File: src/rtl/adc_cmd_responder_if.sv
`default_nettype none
// ============================================================================
// Module      : adc_cmd_responder_if
// Description : Avalon-ST style command/response channel between an ADC
//               command source (master) and the ADC responder (slave).
// Revision    : 1.0  initial release
// ============================================================================
interface adc_cmd_responder_if;
    logic        command_valid;
    logic [4:0]  command_channel;
    logic        command_startofpacket;
    logic        command_endofpacket;
    logic        command_ready;
    logic        response_valid;
    logic [4:0]  response_channel;
    logic [11:0] response_data;
    logic        response_startofpacket;
    logic        response_endofpacket;
    logic        busy;

    modport slave (
        input  command_valid, command_channel, command_startofpacket, command_endofpacket,
        output command_ready, response_valid, response_channel, response_data,
        output response_startofpacket, response_endofpacket, busy
    );

    modport master (
        output command_valid, command_channel, command_startofpacket, command_endofpacket,
        input  command_ready, response_valid, response_channel, response_data,
        input  response_startofpacket, response_endofpacket, busy
    );
endinterface
`default_nettype wire

File: src/rtl/adc_cmd_responder.sv
`default_nettype none
// ============================================================================
// Module      : adc_cmd_responder
// Description : Cycle-accurate stand-in for the modular ADC command/response
//               interface. Accepts one command, waits CONV_CYCLES, returns a
//               single-cycle response with synthetic sample data.
//               Optional macro ADC_NOISE_EN adds LFSR noise to temperature
//               samples (saturating at 12'hFFF).
// Revision    : 1.0  initial release
// ============================================================================
module adc_cmd_responder #(
    parameter int unsigned CONV_CYCLES  = 50,
    parameter int unsigned TEMP_CHANNEL = 17,
    parameter int unsigned TEMP_BASE    = 3431,
    parameter int unsigned MAX_CHANNEL  = 17
) (
    input  logic              clock,
    input  logic              reset,
    adc_cmd_responder_if.slave bus
);

    localparam logic [9:0]  c_COUNT_LOAD = 10'(CONV_CYCLES - 1);
    localparam logic [4:0]  c_TEMP_CH    = 5'(TEMP_CHANNEL);
    localparam logic [4:0]  c_MAX_CH     = 5'(MAX_CHANNEL);
    localparam logic [11:0] c_TEMP_BASE  = 12'(TEMP_BASE);

    typedef enum logic [1:0] {
        S_IDLE    = 2'd0,
        S_CONVERT = 2'd1,
        S_RESPOND = 2'd2
    } state_t;

    state_t      r_state;
    logic [9:0]  r_count;
    logic [4:0]  r_channel;
    logic [6:0]  r_conv_count;
    logic [5:0]  r_offset;
    logic        r_dir_down;
    logic        r_command_ready;
    logic        r_response_valid;
    logic        r_response_sop;
    logic        r_response_eop;
    logic [4:0]  r_response_channel;
    logic [11:0] r_response_data;
    logic        r_busy;

    logic        w_finish;
    logic        w_is_temp;
    logic        w_is_invalid;
    logic        w_temp_done;
    logic [11:0] w_temp_sum;
    logic [11:0] w_temp_data;
    logic [11:0] w_data;
    logic        w_unused_sop_eop;

    // Packet delimiters on the command side carry no information here.
    assign w_unused_sop_eop = bus.command_startofpacket ^ bus.command_endofpacket;

    assign w_finish     = (r_state == S_CONVERT) && (r_count == 10'd1);
    assign w_is_temp    = (r_channel == c_TEMP_CH);
    assign w_is_invalid = (r_channel > c_MAX_CH);
    assign w_temp_done  = w_finish && w_is_temp;
    assign w_temp_sum   = c_TEMP_BASE + {6'd0, r_offset};

`ifdef ADC_NOISE_EN
    logic [15:0] r_lfsr;
    logic        w_lfsr_fb;
    logic [12:0] w_noisy;

    assign w_lfsr_fb   = r_lfsr[15] ^ r_lfsr[13] ^ r_lfsr[12] ^ r_lfsr[10];
    assign w_noisy     = {1'b0, w_temp_sum} + {11'd0, r_lfsr[1:0]};
    assign w_temp_data = w_noisy[12] ? 12'hFFF : w_noisy[11:0];

    // Noise source steps once per temperature response.
    always_ff @(posedge clock or posedge reset) begin
        if (reset) begin
            r_lfsr <= 16'hACE1;
        end else if (w_temp_done) begin
            r_lfsr <= {r_lfsr[14:0], w_lfsr_fb};
        end
    end
`else
    assign w_temp_data = w_temp_sum;
`endif

    // Sample value for the conversion that is completing now.
    always_comb begin
        w_data = 12'h000;
        if (w_is_temp) begin
            w_data = w_temp_data;
        end else if (!w_is_invalid) begin
            w_data = {r_channel, r_conv_count};
        end
    end

    // Triangle ramp 0..63..0 advancing after each temperature response.
    always_ff @(posedge clock or posedge reset) begin
        if (reset) begin
            r_offset   <= 6'd0;
            r_dir_down <= 1'b0;
        end else if (w_temp_done) begin
            if (!r_dir_down) begin
                if (r_offset == 6'd63) begin
                    r_offset   <= 6'd62;
                    r_dir_down <= 1'b1;
                end else begin
                    r_offset <= r_offset + 6'd1;
                end
            end else begin
                if (r_offset == 6'd0) begin
                    r_offset   <= 6'd1;
                    r_dir_down <= 1'b0;
                end else begin
                    r_offset <= r_offset - 6'd1;
                end
            end
        end
    end

    // Command FSM with registered handshake and response outputs.
    always_ff @(posedge clock or posedge reset) begin
        if (reset) begin
            r_state            <= S_IDLE;
            r_count            <= 10'd0;
            r_channel          <= 5'd0;
            r_conv_count       <= 7'd0;
            r_command_ready    <= 1'b0;
            r_response_valid   <= 1'b0;
            r_response_sop     <= 1'b0;
            r_response_eop     <= 1'b0;
            r_response_channel <= 5'd0;
            r_response_data    <= 12'd0;
            r_busy             <= 1'b0;
        end else begin
            case (r_state)
                S_IDLE: begin
                    r_command_ready <= 1'b1;
                    if (bus.command_valid && r_command_ready) begin
                        r_channel       <= bus.command_channel;
                        r_count         <= c_COUNT_LOAD;
                        r_command_ready <= 1'b0;
                        r_busy          <= 1'b1;
                        r_state         <= S_CONVERT;
                    end
                end
                S_CONVERT: begin
                    if (r_count == 10'd1) begin
                        r_state            <= S_RESPOND;
                        r_busy             <= 1'b0;
                        r_response_valid   <= 1'b1;
                        r_response_sop     <= 1'b1;
                        r_response_eop     <= 1'b1;
                        r_response_channel <= r_channel;
                        r_response_data    <= w_data;
                        r_conv_count       <= r_conv_count + 7'd1;
                    end else begin
                        r_count <= r_count - 10'd1;
                    end
                end
                S_RESPOND: begin
                    r_response_valid <= 1'b0;
                    r_response_sop   <= 1'b0;
                    r_response_eop   <= 1'b0;
                    r_command_ready  <= 1'b1;
                    r_state          <= S_IDLE;
                end
                default: begin
                    r_state <= S_IDLE;
                end
            endcase
        end
    end

    assign bus.command_ready          = r_command_ready;
    assign bus.response_valid         = r_response_valid;
    assign bus.response_startofpacket = r_response_sop;
    assign bus.response_endofpacket   = r_response_eop;
    assign bus.response_channel       = r_response_channel;
    assign bus.response_data          = r_response_data;
    assign bus.busy                   = r_busy;

endmodule
`default_nettype wire

File: src/flat_wrapper.sv
// flat-port wrapper written by rule: the top's interface ports become plain ports
module adc_cmd_responder_flat 
#(
    parameter int unsigned CONV_CYCLES  = 50,
    parameter int unsigned TEMP_CHANNEL = 17,
    parameter int unsigned TEMP_BASE    = 3431,
    parameter int unsigned MAX_CHANNEL  = 17
)
  (clock, reset, bus_command_valid, bus_command_channel, bus_command_startofpacket, bus_command_endofpacket, bus_command_ready, bus_response_valid, bus_response_channel, bus_response_data, bus_response_startofpacket, bus_response_endofpacket, bus_busy);
  adc_cmd_responder_if bus_i ();
  input  logic clock;
  input  logic reset;
  input wire logic [$bits(bus_i.command_valid)-1:0] bus_command_valid;
  input wire logic [$bits(bus_i.command_channel)-1:0] bus_command_channel;
  input wire logic [$bits(bus_i.command_startofpacket)-1:0] bus_command_startofpacket;
  input wire logic [$bits(bus_i.command_endofpacket)-1:0] bus_command_endofpacket;
  output wire logic [$bits(bus_i.command_ready)-1:0] bus_command_ready;
  output wire logic [$bits(bus_i.response_valid)-1:0] bus_response_valid;
  output wire logic [$bits(bus_i.response_channel)-1:0] bus_response_channel;
  output wire logic [$bits(bus_i.response_data)-1:0] bus_response_data;
  output wire logic [$bits(bus_i.response_startofpacket)-1:0] bus_response_startofpacket;
  output wire logic [$bits(bus_i.response_endofpacket)-1:0] bus_response_endofpacket;
  output wire logic [$bits(bus_i.busy)-1:0] bus_busy;
  assign bus_i.command_valid = bus_command_valid;
  assign bus_i.command_channel = bus_command_channel;
  assign bus_i.command_startofpacket = bus_command_startofpacket;
  assign bus_i.command_endofpacket = bus_command_endofpacket;
  assign bus_command_ready = bus_i.command_ready;
  assign bus_response_valid = bus_i.response_valid;
  assign bus_response_channel = bus_i.response_channel;
  assign bus_response_data = bus_i.response_data;
  assign bus_response_startofpacket = bus_i.response_startofpacket;
  assign bus_response_endofpacket = bus_i.response_endofpacket;
  assign bus_busy = bus_i.busy;
  adc_cmd_responder #(.CONV_CYCLES(CONV_CYCLES), .TEMP_CHANNEL(TEMP_CHANNEL), .TEMP_BASE(TEMP_BASE), .MAX_CHANNEL(MAX_CHANNEL)) u_core (.clock(clock), .reset(reset), .bus(bus_i));
endmodule
File: config.mk
export PLATFORM = asap7
export DESIGN_NAME = adc_cmd_responder_flat
export DESIGN_NICKNAME = d
export VERILOG_FILES = /design/src/rtl/adc_cmd_responder_if.sv /design/src/rtl/adc_cmd_responder.sv /design/src/flat_wrapper.sv
export SDC_FILE = /design/constraint.sdc
export NUM_CORES = 1
export LEC_CHECK = 0
export BUFFER_PORTS_ARGS = -buffer_cell BUFx4_ASAP7_75t_R
export CAP_MARGIN = 40
export CORE_ASPECT_RATIO = 2
export CORE_MARGIN = 2.5
export CORE_UTILIZATION = 60
export CORNER = TC
export CTS_BUF_LIST = BUFx4_ASAP7_75t_R BUFx8_ASAP7_75t_R
export CTS_CLUSTER_DIAMETER = 20
export DETAILED_ROUTE_END_ITERATION = 16
export PLACE_DENSITY_LB_ADDON = 0.1
export SYNTH_ARGS = -nofsm -noshare
export SYNTH_HDL_FRONTEND = slang
export SYNTH_SLANG_ARGS = --single-unit
File: constraint.sdc
# times in ps, capacitances in fF
create_clock -name clock -period 545 [get_ports clock]
set_clock_uncertainty 20 [all_clocks]
set_input_delay 54.5 -clock clock [delete_from_list [all_inputs] [get_ports clock]]
set_output_delay 54.5 -clock clock [all_outputs]
set_load 5 [all_outputs]
# After elaboration in Yosys (flattened, before gate mapping)
# Index checks and enable logic that the tools add are counted.
dict set report op_classes {
  magnitude_cmp 1
  reduce_logical 14
  n_eq_ne 8
  muxes 21
  addsub 5
}
# cell count
set op_table {}
lappend op_table {{$mux W12} 2}
lappend op_table {{$mux W10} 2}
lappend op_table {{$pmux W10 S2} 1}
lappend op_table {{$mux W6} 3}
lappend op_table {{$add A11 B7 Y12 const A} 1}
lappend op_table {{$eq A10 B1 Y1 const B} 1}
lappend op_table {{$sub A10 B1 Y10 const B} 1}
lappend op_table {{$reduce_and A2 Y1} 4}
lappend op_table {{$add A7 B1 Y7 const B} 1}
lappend op_table {{$mux W1} 7}
lappend op_table {{$add A6 B1 Y6 const B} 1}
lappend op_table {{$eq A6 B6 Y1 const B} 1}
lappend op_table {{$logic_not A6 Y1} 1}
lappend op_table {{$pmux W1 S2} 3}
lappend op_table {{$reduce_and A3 Y1} 2}
lappend op_table {{$reduce_bool A2 Y1} 3}
lappend op_table {{$sub A6 B1 Y6 const B} 1}
lappend op_table {{$eq A5 B5 Y1 const B} 1}
lappend op_table {{$gt A5 B5 Y1 const B} 1}
lappend op_table {{$mux W2} 2}
lappend op_table {{$ne A2 B2 Y1 const B} 2}
lappend op_table {{$pmux W2 S2} 1}
lappend op_table {{$logic_and A1 B1 Y1} 3}
lappend op_table {{$eq A2 B1 Y1 const B} 1}
lappend op_table {{3 further kinds} 3}
dict set report word_totals {
  wordCells 60
  out_inout_bits 22
  ff_bits 51
  in_bits 10
}

# Depth between registers and ports, before layout
# Gate-level depths: netlist of the first run.
dict set report depth {
  depth_word 3
  mapped_depth 8
  ltp_nobuf 6
}

# Least setup slack after synthesis of the first run
# OpenSTA, ideal clock, no wires.
dict set report synth_timing {
  kind {flip-flop to flip-flop}
  start {register u_core.r_count[2]}
  end {register u_core.r_conv_count[4]}
  arrival_time_ps 270.3
  t_required_ps 506.1
  period_less_slack_ps 309.2
  setup_slack_ps 235.8
  stages_incl_launch_ff 7
  setup_ps 18.9
  path_cell_list {DFFASRHQNx1 -> AND4x1 -> AND4x2 -> NAND2x2 -> BUFx6f -> OR5x1 -> XOR2x2}
}
dict set report synth_via {
  elab_chain_cells 2
}
# element line_no
set synth_rtl {}
lappend synth_rtl {{from (decl)} adc_cmd_responder.sv:34} ;# logic [9:0] r_count;
lappend synth_rtl {{from (signal assigned)} adc_cmd_responder.sv:140} ;# r_count <= c_COUNT_LOAD;
lappend synth_rtl {{from (signal assigned)} adc_cmd_responder.sv:157} ;# r_count <= r_count - 10'd1;
lappend synth_rtl {{$eq A10 B1 Y1} adc_cmd_responder.sv:147} ;# if (r_count == 10'd1) begin
lappend synth_rtl {{$reduce_and A2 Y1 (no source line)} n/a}
lappend synth_rtl {{to (signal assigned)} adc_cmd_responder.sv:155} ;# r_conv_count <= r_conv_count + 7'd1;
lappend synth_rtl {{to (decl)} adc_cmd_responder.sv:36} ;# logic [6:0] r_conv_count;
# Every way passes these cells.
# A chain may end at the register's enable or synchronous reset.

# Worst setup path after layout of the first run
dict set report layout_timing {
  start {register u_core.r_count[2]}
  end {register u_core.r_response_data[11] (netlist: u_core.bus.response_data[11])}
}
dict set report layout_via {
  elab_chain_cells 2
}
# element line_no
set layout_rtl {}
lappend layout_rtl {{$eq A10 B1 Y1} adc_cmd_responder.sv:147}
lappend layout_rtl {{$reduce_and A2 Y1 (no source line)} n/a}
lappend layout_rtl {{to (signal assigned)} adc_cmd_responder.sv:154} ;# r_response_data <= w_data;
lappend layout_rtl {{to (decl)} adc_cmd_responder.sv:44} ;# logic [11:0] r_response_data;
# Every way passes these cells.

==> run metrics, run 1 <==
PwrDens=8500 nW/um^2; CTS buffer count=5; design area=47.1 sq um; # port buffers=29; clk root buf=BUFx4; Routed WL=784 um; worst slack, placed=185 ps; WP data arrival=383 ps; Residual DRC=0; number of routed nets with antenna violations=0; footprint of the multi-input gates=17.5 sq um; # IOs=32; Area Overhead vs Synth=17.5%; cell area after synthesis=40.1 sq um; reg2reg path depth=6; CP startpoint kind=register; relative slew slack=31.3%; Via-to-Cell Ratio=6.35; 1st-pass router iterations=4; area of the die=179 sq um; Slew @ Worst Pin=220 ps; fillers=365; Seq/Total Area, Yosys=48.2%; asr flop ratio synth=100%; Diodes inserted=0; Setup Fix Bufs, Post-CTS=0; Initial Util=61.8%; Critical Path RT=567 ps; final hold vios=0; cts hold-fix bufs=0; status=finished clean; maximum VDD drop=4760 uV; Setup TNS=0 ps; Synth area leaders=DFFASRHQNx1 48%, OA21x2 5.1%, INVx1 4.5%; worst setup path start=u_core.r_count[2]$_DFFE_PP0P_; via count=2732; global placer's final weighted congestion=0.527; clock-pin slew on the worst setup and hold paths=27 ps; worst r2r src=u_core.r_count[2]$_DFFE_PP0P_; Resized cells post-CTS=0; Unique masters post-synth=34; Slowest cell on crit path=DFFASRHQNx1; CTS max path bufs=2; first-pass GRT wire length=1.28 mm; Max-cap violations=0; total number of H-tree levels=2; fmax=2770 MHz; FF+latch area=19.3 sq um; Tcrit/Tclk final=66.2%; WHS Path Cells=3; Crit. End Element=register; Die Height=16.6 um; leak pwr=0.0343 uW; fin util=72.6%; Final Critical Period=361 ps; grt total ovfl=0; worst-path maximum fanout=20; die width=10.8 um; Final Net Count=356; commonest non-fill, non-tap cells in the layout=51 x DFFASRHQNx1, 51 x TIEHIx1, 40 x INVx1; Gate Count Post-Synth=276; hold path start=bus_command_channel[1]; Post-DP Area=46.3 sq um; CTS tree=done; wire length per cell=1.82 um; setup violators final=0; CP cell instances=AND4x1, AND4x2, NAND2x2, INVx2, AND5x1, AO21x1; largest net degree at the start of global routing=52; Yosys reg bits=51; RSZ-0062 raised after global routing=false; leading area contributor after synthesis=DFFASRHQNx1; share of layout cells above drive strength 1=27.5%; slowest stage delay, CP=85 ps; post-synthesis average cell area=0.145 sq um; DR iter-0 viols=64; final worst setup slack=184 ps; total track usage=5.52%; Site Rows=42; vias in the first global route=2638; placed cell count=423; CORE AREA=64.9 sq um; Max Slew Vio Count=0; Hold Path Class=input pin to register; Ys Warns=1; critical path class=register to register; predominant post-synthesis flop cell=DFFASRHQNx1; Clock Latency Late Sink=58 ps; non-filler instance count after layout=430; Synth top area share=48.2%; # clock sinks=51; HPWL Detailed=614 um
[worst max-delay path, delay by kind of cell (launching register included)]
family,cells,cell delay (ps)
AOI/OAI and AO/OA,1,18
buffers and inverters,1,51
DFF,1,85
and+or+nand+nor,4,168
[area by class of cell]
class	count	share of cell area (%)
inverters	42	3.96
clock buffers	6	1.46
tie cells	51	4.74
flip-flops and latches	51	41.1
clock inverters	1	0.124
well taps	84	5.20
multi-input cells	166	37.2
repair buffers	29	6.28
[final timing paths]
path,end,slack (ps)
worst min register to register,u_core.bus.response_data[9]$_DFFE_PP0P_,38
worst max register to register,u_core.bus.response_data[11]$_DFFE_PP0P_,184
worst max-delay path,u_core.bus.response_data[11]$_DFFE_PP0P_,184
max in group asynchronous,u_core.bus.response_data[9]$_DFFE_PP0P_,432
worst min-delay path,u_core.r_channel[1]$_DFFE_PP0P_,17
min in group asynchronous,u_core.bus.response_data[5]$_DFFE_PP0P_,29
[registers in the layout (all words and copies together) (netlist names)]
register,flops
u_core.bus.response_data,12
u_core.r_count,10
u_core.r_conv_count,7
u_core.r_offset,6
u_core.bus.response_channel,5
u_core.r_channel,5
u_core.r_state,2
u_core.bus.busy,1
u_core.bus.command_ready,1
u_core.bus.response_valid,1
u_core.r_dir_down,1
[synthesized netlist by cell type, types with 7 or more instances]
cell type    count
BUFx2           11
AND4x1           8
DFFASRHQNx1     51
OAI21x1          8
XNOR2x2          7
INVx1           41
OA21x2          20
AND2x2           8
OR2x2           12
AO21x1          14
AND3x1          11
OR3x1           17
NAND2x1         14
[routing by layer]
metal | vias to the layer above | wire length [um] | track usage [%]
M1 | 1023 | - | -
M6 | 0 | 0 | 0
M2 | 1526 | 213 | 9.27
M7 | - | 0 | 0
M5 | 0 | 34 | 1.98
M4 | 30 | 51 | 1.55
M3 | 153 | 485 | 13.4
[logic make-up after synthesis]
family	after synthesis	share of synthesized area (%)
buffers and inverters	58	8.00
AND/OR/NAND/NOR	92	22.0
flip-flops	51	48.2
other	1	0.109
XOR/XNOR	11	4.44
AO/OA/AOI/OAI	63	17.2
[report_power, final]
group	total [uW]	internal, uW	switching [uW]
Sequential	165	130	34.7
Combinational	179	83.1	95.8
Clock	56.5	23.4	33.2
Total	400	237	164
[through the flow]
step	total power, uW	hold WS [ps]
floorplan	308	36.0
global placement	343	38.5
detailed placement	347	39.5
CTS	402	16.7
global route	415	14.2
finish	400	17.3
Note: power is estimated with default switching activity, not from simulation.
==> run 2: changes to the inputs <==
Settings changed: ABC_AREA from default to 1.
Clock period 545 ps to 345 ps, I/O delays scaled along.
==> run 2 against run 1 <==
Effect of this change:
- critical path depth up 3
- synthesized cell count up 17%
- count of clock-buffer cells in the layout up 1
- combinational power down 94%
- worst hold slack worse by 8.4 ps
- non-clock buffer count up 19
- largest cell class is now multi-input combinational cells
==> run metrics, run 2 <==
Slew @ Worst Pin=228 ps (+7.82 ps); CORE AREA=71.9 sq um (+11%); clock-pin slew on the worst setup and hold paths=27 ps (about the same); Diodes inserted=0 (unchanged); number of routed nets with antenna violations=0 (unchanged); Residual DRC=0 (unchanged); leak pwr=0.0458 uW (+33%); die width=11.1 um (+3.1%); post-synthesis average cell area=0.138 sq um (-4.8%); Ys Warns=1 (unchanged); non-filler instance count after layout=505 (+17%); DR iter-0 viols=34 (-47%); WP data arrival=351 ps (-32 ps); commonest cells in the netlist=51 x DFFASRHQNx1, 50 x NOR2x1, 44 x INVx1; Combinational Power Share=5.6% (-39 points); global placer's final weighted congestion=0.529 (+0.55%); Hold Path Class=input pin to asynchronous set/reset pin; maximum VDD drop=1370 uV (-71%); Tcrit/Tclk final=91.8% (+26 points); fmax=3160 MHz (+14%); Seq/Total Area, Yosys=43.1% (-5.1 points); register-to-register setup slack=28 ps (-156 ps); worst r2r src=u_core.r_count[1]$_DFFE_PP0P_; leading area contributor after synthesis=DFFASRHQNx1; Setup TNS=0 ps (unchanged); placed cell count=487 (+15%); Synth area leaders=DFFASRHQNx1 43%, OAI21x1 9.9%, NOR2x1 9.8%; Synth top area share=43.1% (-5.1 points); total number of H-tree levels=2 (unchanged); Seq pwr share=50.6% (+9.4 points); Clk pwr share=43.8% (+30 points); largest net degree at the start of global routing=52 (unchanged); Unique masters post-synth=27 (-21%); reg2reg path depth=9 (+3); status=finished clean; fin util=74.8% (+2.3 points); commonest non-fill, non-tap cells in the layout=51 x DFFASRHQNx1, 51 x TIEHIx1, 50 x NOR2x1; critical path class=register to register; Sw Share=29.9% (-11 points); design area=53.8 sq um (+14%); clk root buf=BUFx4; Clock Latency Late Sink=59 ps (about the same); total track usage=5.21% (-0.31 points); first-pass GRT wire length=1.31 mm (+2.7%); M3 routed WL=495 um (+2.1%); wire length per cell=1.58 um (-13%); slowest stage delay, CP=79 ps (-6 ps); HPWL Detailed=627 um (+2.2%); Setup Fix Bufs, Post-CTS=0 (unchanged); RSZ-0062 raised after global routing=false; CP startpoint kind=register; 1st-pass router iterations=4 (unchanged); Via-to-Cell Ratio=5.70 (-10%); FF-to-FF End=u_core.bus.response_channel[1]$_DFFE_PP0P_; M4 WL=33 um (-35%); relative slew slack=28.8% (-2.4 points); DRT M2 WL=240 um (+13%); # port buffers=29 (unchanged); Final Net Count=426 (+20%); # clock sinks=51 (unchanged); grt total ovfl=0 (unchanged); # IOs=32 (unchanged); vias in the first global route=2775 (+5.2%); Yosys reg bits=51 (unchanged); Largest register FFs=12 (unchanged); share of layout cells above drive strength 1=23.7% (-3.7 points); Gate Count Post-Synth=324 (+17%); PwrDens=3900 nW/um^2 (-54%); CTS buffer count=5 (unchanged); Max-cap violations=0 (unchanged); setup violators final=0 (unchanged); Site Rows=44 (+4.8%); area of the die=191 sq um (+7.2%); cell area after synthesis=44.8 sq um (+12%); Net Sw Power=62.8 uW (-62%); Max Slew Vio Count=0 (unchanged); Die Height=17.2 um (+4.0%); worst-path maximum fanout=15 (-25%); Critical Path RT=379 ps (-188 ps); P_int=147 uW (-38%); CP cell instances=INVx1, NOR2x1, NAND2x1, NOR2x2, NAND2x1, BUFx6f, BUFx3, NOR2x1, AO21x1; CTS max path bufs=2 (unchanged); Routed WL=797 um (+1.7%); final hold vios=0 (unchanged); asr flop ratio synth=100% (unchanged); Slowest cell on crit path=DFFASRHQNx1; CTS tree=done; Initial Util=62.4% (+0.61 points); count leader, synth=DFFASRHQNx1; Area Overhead vs Synth=20.0%; via count=2881 (+5.5%); Post-DP Area=52.3 sq um (+13%); predominant post-synthesis flop cell=DFFASRHQNx1; Crit. End Element=register; Final Critical Period=317 ps (-43.8 ps)
run 2: final cells by class:
cell class	instances	area (sq um)
Tap cell	88	2.57
Multi-Input combinational cell	211	22.1
Clock inverter	1	0.0583
Timing Repair Buffer	48	4.59
Tie cell	51	2.23
Sequential cell	51	19.3
Inverter	48	2.20
Fill cell	400	18.1
Clock buffer	7	0.714
run 2: metrics by stage:
stage	hold slack, ps	power, uW	setup slack (ps)
3_3_place_gp	36.6	119	37.3
3_5_place_dp	37.9	119	31.4
5_1_grt	12.8	216	18.4
6_report	8.93	210	28.3
2_1_floorplan	22.4	117	46.7
4_1_cts	13.2	210	30.1
run 2: per-layer routing:
metal	part of all wire, %	track usage (%)
M7	0	0
M2	30	8.84
M6	0	0
M4	4.1	1.09
M5	3.6	1.65
M3	62	13.0
run 2: worst max path at each step:
stage                                  startpoint                                    endpoint  slack, ps
floorplan           u_core.r_count[4]$_DFFE_PP0P_              u_core.r_offset[2]$_DFFE_PP0P_         47
global placement    u_core.r_count[1]$_DFFE_PP0P_    u_core.bus.response_data[11]$_DFFE_PP0P_         37
detailed placement  u_core.r_count[1]$_DFFE_PP0P_    u_core.bus.response_data[11]$_DFFE_PP0P_         31
CTS                 u_core.r_count[1]$_DFFE_PP0P_  u_core.bus.response_channel[1]$_DFFE_PP0P_         30
global route        u_core.r_count[1]$_DFFE_PP0P_    u_core.bus.response_data[11]$_DFFE_PP0P_         18
finish              u_core.r_count[1]$_DFFE_PP0P_  u_core.bus.response_channel[1]$_DFFE_PP0P_         28
run 2: repair_timing:
action / CTS / global route
gates resized for setup: 0 / 0
hold buffers: 10 / 0
endpoints found under the setup margin: 0 / 0
endpoints found under the hold margin: 5 / 0
run 2: worst max-delay path: cells and delay by family (launching register included):
| family | cells | cell delay (ps) |
|---|---|---|
| and+or+nand+nor | 5 | 91 |
| AOI/OAI and AO/OA | 1 | 25 |
| buffers and inverters | 3 | 92 |
| DFF | 1 | 79 |
run 2: power by group through the flow:
stage / clock, uW / sequential (uW) / combinational [uW]
5_1_grt: 97.7 / 106 / 12.5
6_report: 91.8 / 106 / 11.6
2_1_floorplan: 0 / 110 / 6.65
4_1_cts: 92.7 / 106 / 11.4
3_3_place_gp: 0 / 110 / 9.48
3_5_place_dp: 0 / 110 / 9.55
run 2: cells by family after synthesis:
kind of cell	Yosys count	synth area share (%)
flip-flops	51	43.1
other	1	0.0976
XOR/XNOR	10	3.58
AND/OR/NAND/NOR	117	25.5
AO/OA/AOI/OAI	84	20.2
buffers and inverters	61	7.51
==> run 3: changes to the inputs <==
Settings changed: BUFFER_PORTS_ARGS -buffer_cell BUFx4_ASAP7_75t_R to -buffer_cell BUFx2_ASAP7_75t_R, CORE_MARGIN 2.5 to 1.
==> run 3 against run 2 <==
Effect of this change:
- wire length decreased by 4.6%
- via count decreased by 1.2%
- sequential share of layout area increased by 0.56 points
- sequential power about the same
- setup slack improved by 2.7 ps
- maximum frequency increased by 0.85%
- combinational power decreased by 6%
- count of clock-buffer cells in the layout decreased by 1
- final cell count decreased by 0.20%
- first-iteration DRC count increased by 59%
- critical path depth decreased by 1
==> run metrics, run 3 (synthesis gave the netlist of run 2 again) <==
status=finished clean; CTS tree=done; leak pwr=0.0434 uW (-5.3%); PwrDens=3960 nW/um^2 (+1.6%); CTS max path bufs=2 (unchanged); Residual DRC=0 (unchanged); CP cell instances=NAND2x2, NOR2x1, NAND2x1, NOR2x2, NAND2x1, BUFx10, NOR2x2, XOR2x2; 1st-pass router iterations=3 (-1); fmax=3180 MHz (+0.85%); global placer's final weighted congestion=0.551 (+4.1%); Hold Path Class=input pin to asynchronous set/reset pin; Routed WL=760 um (-4.6%); via count=2845 (-1.2%); total track usage=8.74% (+3.5 points); die width=8.11 um (-27%); Diodes inserted=0 (unchanged); Crit. End Element=register; DR iter-0 viols=54 (+59%); area of the die=115 sq um (-40%); share of layout cells above drive strength 1=23.6% (-0.18 points); maximum VDD drop=1810 uV (+32%); Max-cap violations=0 (unchanged); total number of H-tree levels=2 (unchanged); Final Critical Period=314 ps (-2.67 ps); largest net degree at the start of global routing=52 (unchanged); number of routed nets with antenna violations=0 (unchanged); CORE AREA=71.9 sq um (unchanged); Slowest cell on crit path=DFFASRHQNx1; Combinational Power Share=5.2% (-0.4 points); CTS buffer count=5 (unchanged); Site Rows=44 (unchanged); clk root buf=BUFx4; WP data arrival=337 ps (-14 ps); Max Slew Vio Count=0 (unchanged); first-pass GRT wire length=1.26 mm (-3.7%); Critical Path RT=368 ps (-11 ps); Setup TNS=0 ps (unchanged); # clock sinks=51 (unchanged); Seq pwr share=50.6% (about the same); RSZ-0062 raised after global routing=false; Final Net Count=425 (-0.23%); critical path class=register to register; wire length per cell=1.51 um (-4.5%); commonest non-fill, non-tap cells in the layout=51 x DFFASRHQNx1, 51 x TIEHIx1, 50 x NOR2x1; Die Height=14.2 um (-17%); HPWL Detailed=599 um (-4.5%); Clk pwr share=44.2% (+0.4 points); final hold vios=0 (unchanged); Setup Fix Bufs, Post-CTS=0 (unchanged); worst-path maximum fanout=24 (+9); slowest stage delay, CP=79 ps (about the same); clock-pin slew on the worst setup and hold paths=28 ps (about the same); relative slew slack=30.2% (+1.4 points); Clock Latency Late Sink=59 ps (about the same); Net Sw Power=63.0 uW (+0.42%); # IOs=32 (unchanged); Slew @ Worst Pin=223 ps (-4.33 ps); total chip power=210 uW (about the same); Largest register FFs=12 (unchanged); fin util=73.7% (-1.2 points); Via-to-Cell Ratio=5.64 (-1.1%); CP startpoint kind=register; # port buffers=29 (unchanged); grt total ovfl=0 (unchanged); Sw Share=30.0% (+0.11 points); Tcrit/Tclk final=91.0% (-0.77 points); Initial Util=62.4% (unchanged); setup violators final=0 (unchanged); P_int=147 uW (about the same); Area Overhead vs Synth=18.1%; vias in the first global route=2774 (-0.036%)
==> run 3: changes by cell type in the layout (fill, tap and decap cells not counted), sizes merged <==
cell and delta:
BUF -2, INV +1
==> run 3: power groups by stage <==
stage          combinational (uW)  sequential (uW)  clock (uW)
2_1_floorplan                6.65              110           0
3_3_place_gp                 8.66              110           0
3_5_place_dp                 8.70              110           0
4_1_cts                      10.6              106        94.0
5_1_grt                      11.7              106        98.4
6_report                     10.9              106        92.8
==> run 3: path summary, 6_finish.rpt <==
kind                                                                from                                       end  slack (ps)  depth (start not counted)
worst max-delay path                       u_core.r_count[2]$_DFFE_PP0P_            u_core.r_offset[0]$_DFFE_PP0P_          31                          8
worst min-delay path                                               reset               u_core.bus.busy$_DFFE_PP0P_           4                          2
worst max register to register             u_core.r_count[2]$_DFFE_PP0P_            u_core.r_offset[0]$_DFFE_PP0P_          31                          8
worst min register to register  u_core.bus.response_data[11]$_DFFE_PP0P_  u_core.bus.response_data[11]$_DFFE_PP0P_          36                          1
max in group asynchronous                                          reset   u_core.bus.response_data[7]$_DFFE_PP0P_         255                          2
min in group clock                                bus_command_channel[4]           u_core.r_channel[4]$_DFFE_PP0P_           8                          4
==> run 3: layer usage <==
metal / global-route usage [%] / wire [um] / up-vias
M1: - / - / 1142
M2: 14.5 / 224 / 1567
M3: 22.2 / 472 / 103
M4: 1.71 / 28 / 33
M5: 3.43 / 34 / 0
M6: 0 / 0 / 0
M7: 0 / 0 / -
==> run 3: final cells by class <==
type | instances | area [sq um]
Tap cell | 88 | 2.57
Timing Repair Buffer | 47 | 3.72
Inverter | 48 | 2.20
Clock buffer | 6 | 0.685
Sequential cell | 51 | 19.3
Fill cell | 401 | 18.9
Multi-Input combinational cell | 211 | 22.1
Tie cell | 51 | 2.23
Clock inverter | 2 | 0.131
==> run 3: repair_timing <==
action / in CTS / in global routing
hold buffers: 10 / 0
gates resized for setup: 0 / 0
hold endpoints to repair: 5 / 0
==> run 3: per-stage QoR <==
stage,worst slack (ps),hold slack (ps),cell area [sq um],std cells
3_3_place_gp,44.2,36.7,51.4,486
3_5_place_dp,40.4,37.4,51.4,486
4_1_cts,35.3,4.85,52.9,504
6_report,30.9,4.04,52.9,504
2_1_floorplan,46.7,22.4,47.0,374
5_1_grt,16.8,4.32,52.9,504
==> run 3: critical path: cells and delay by family (launching register included) <==
family / cells / cell delay [ps]
xor gates and xnor gates: 1 / 35
and+or+nand+nor: 6 / 120
buffers and inverters: 1 / 34
DFF: 1 / 79
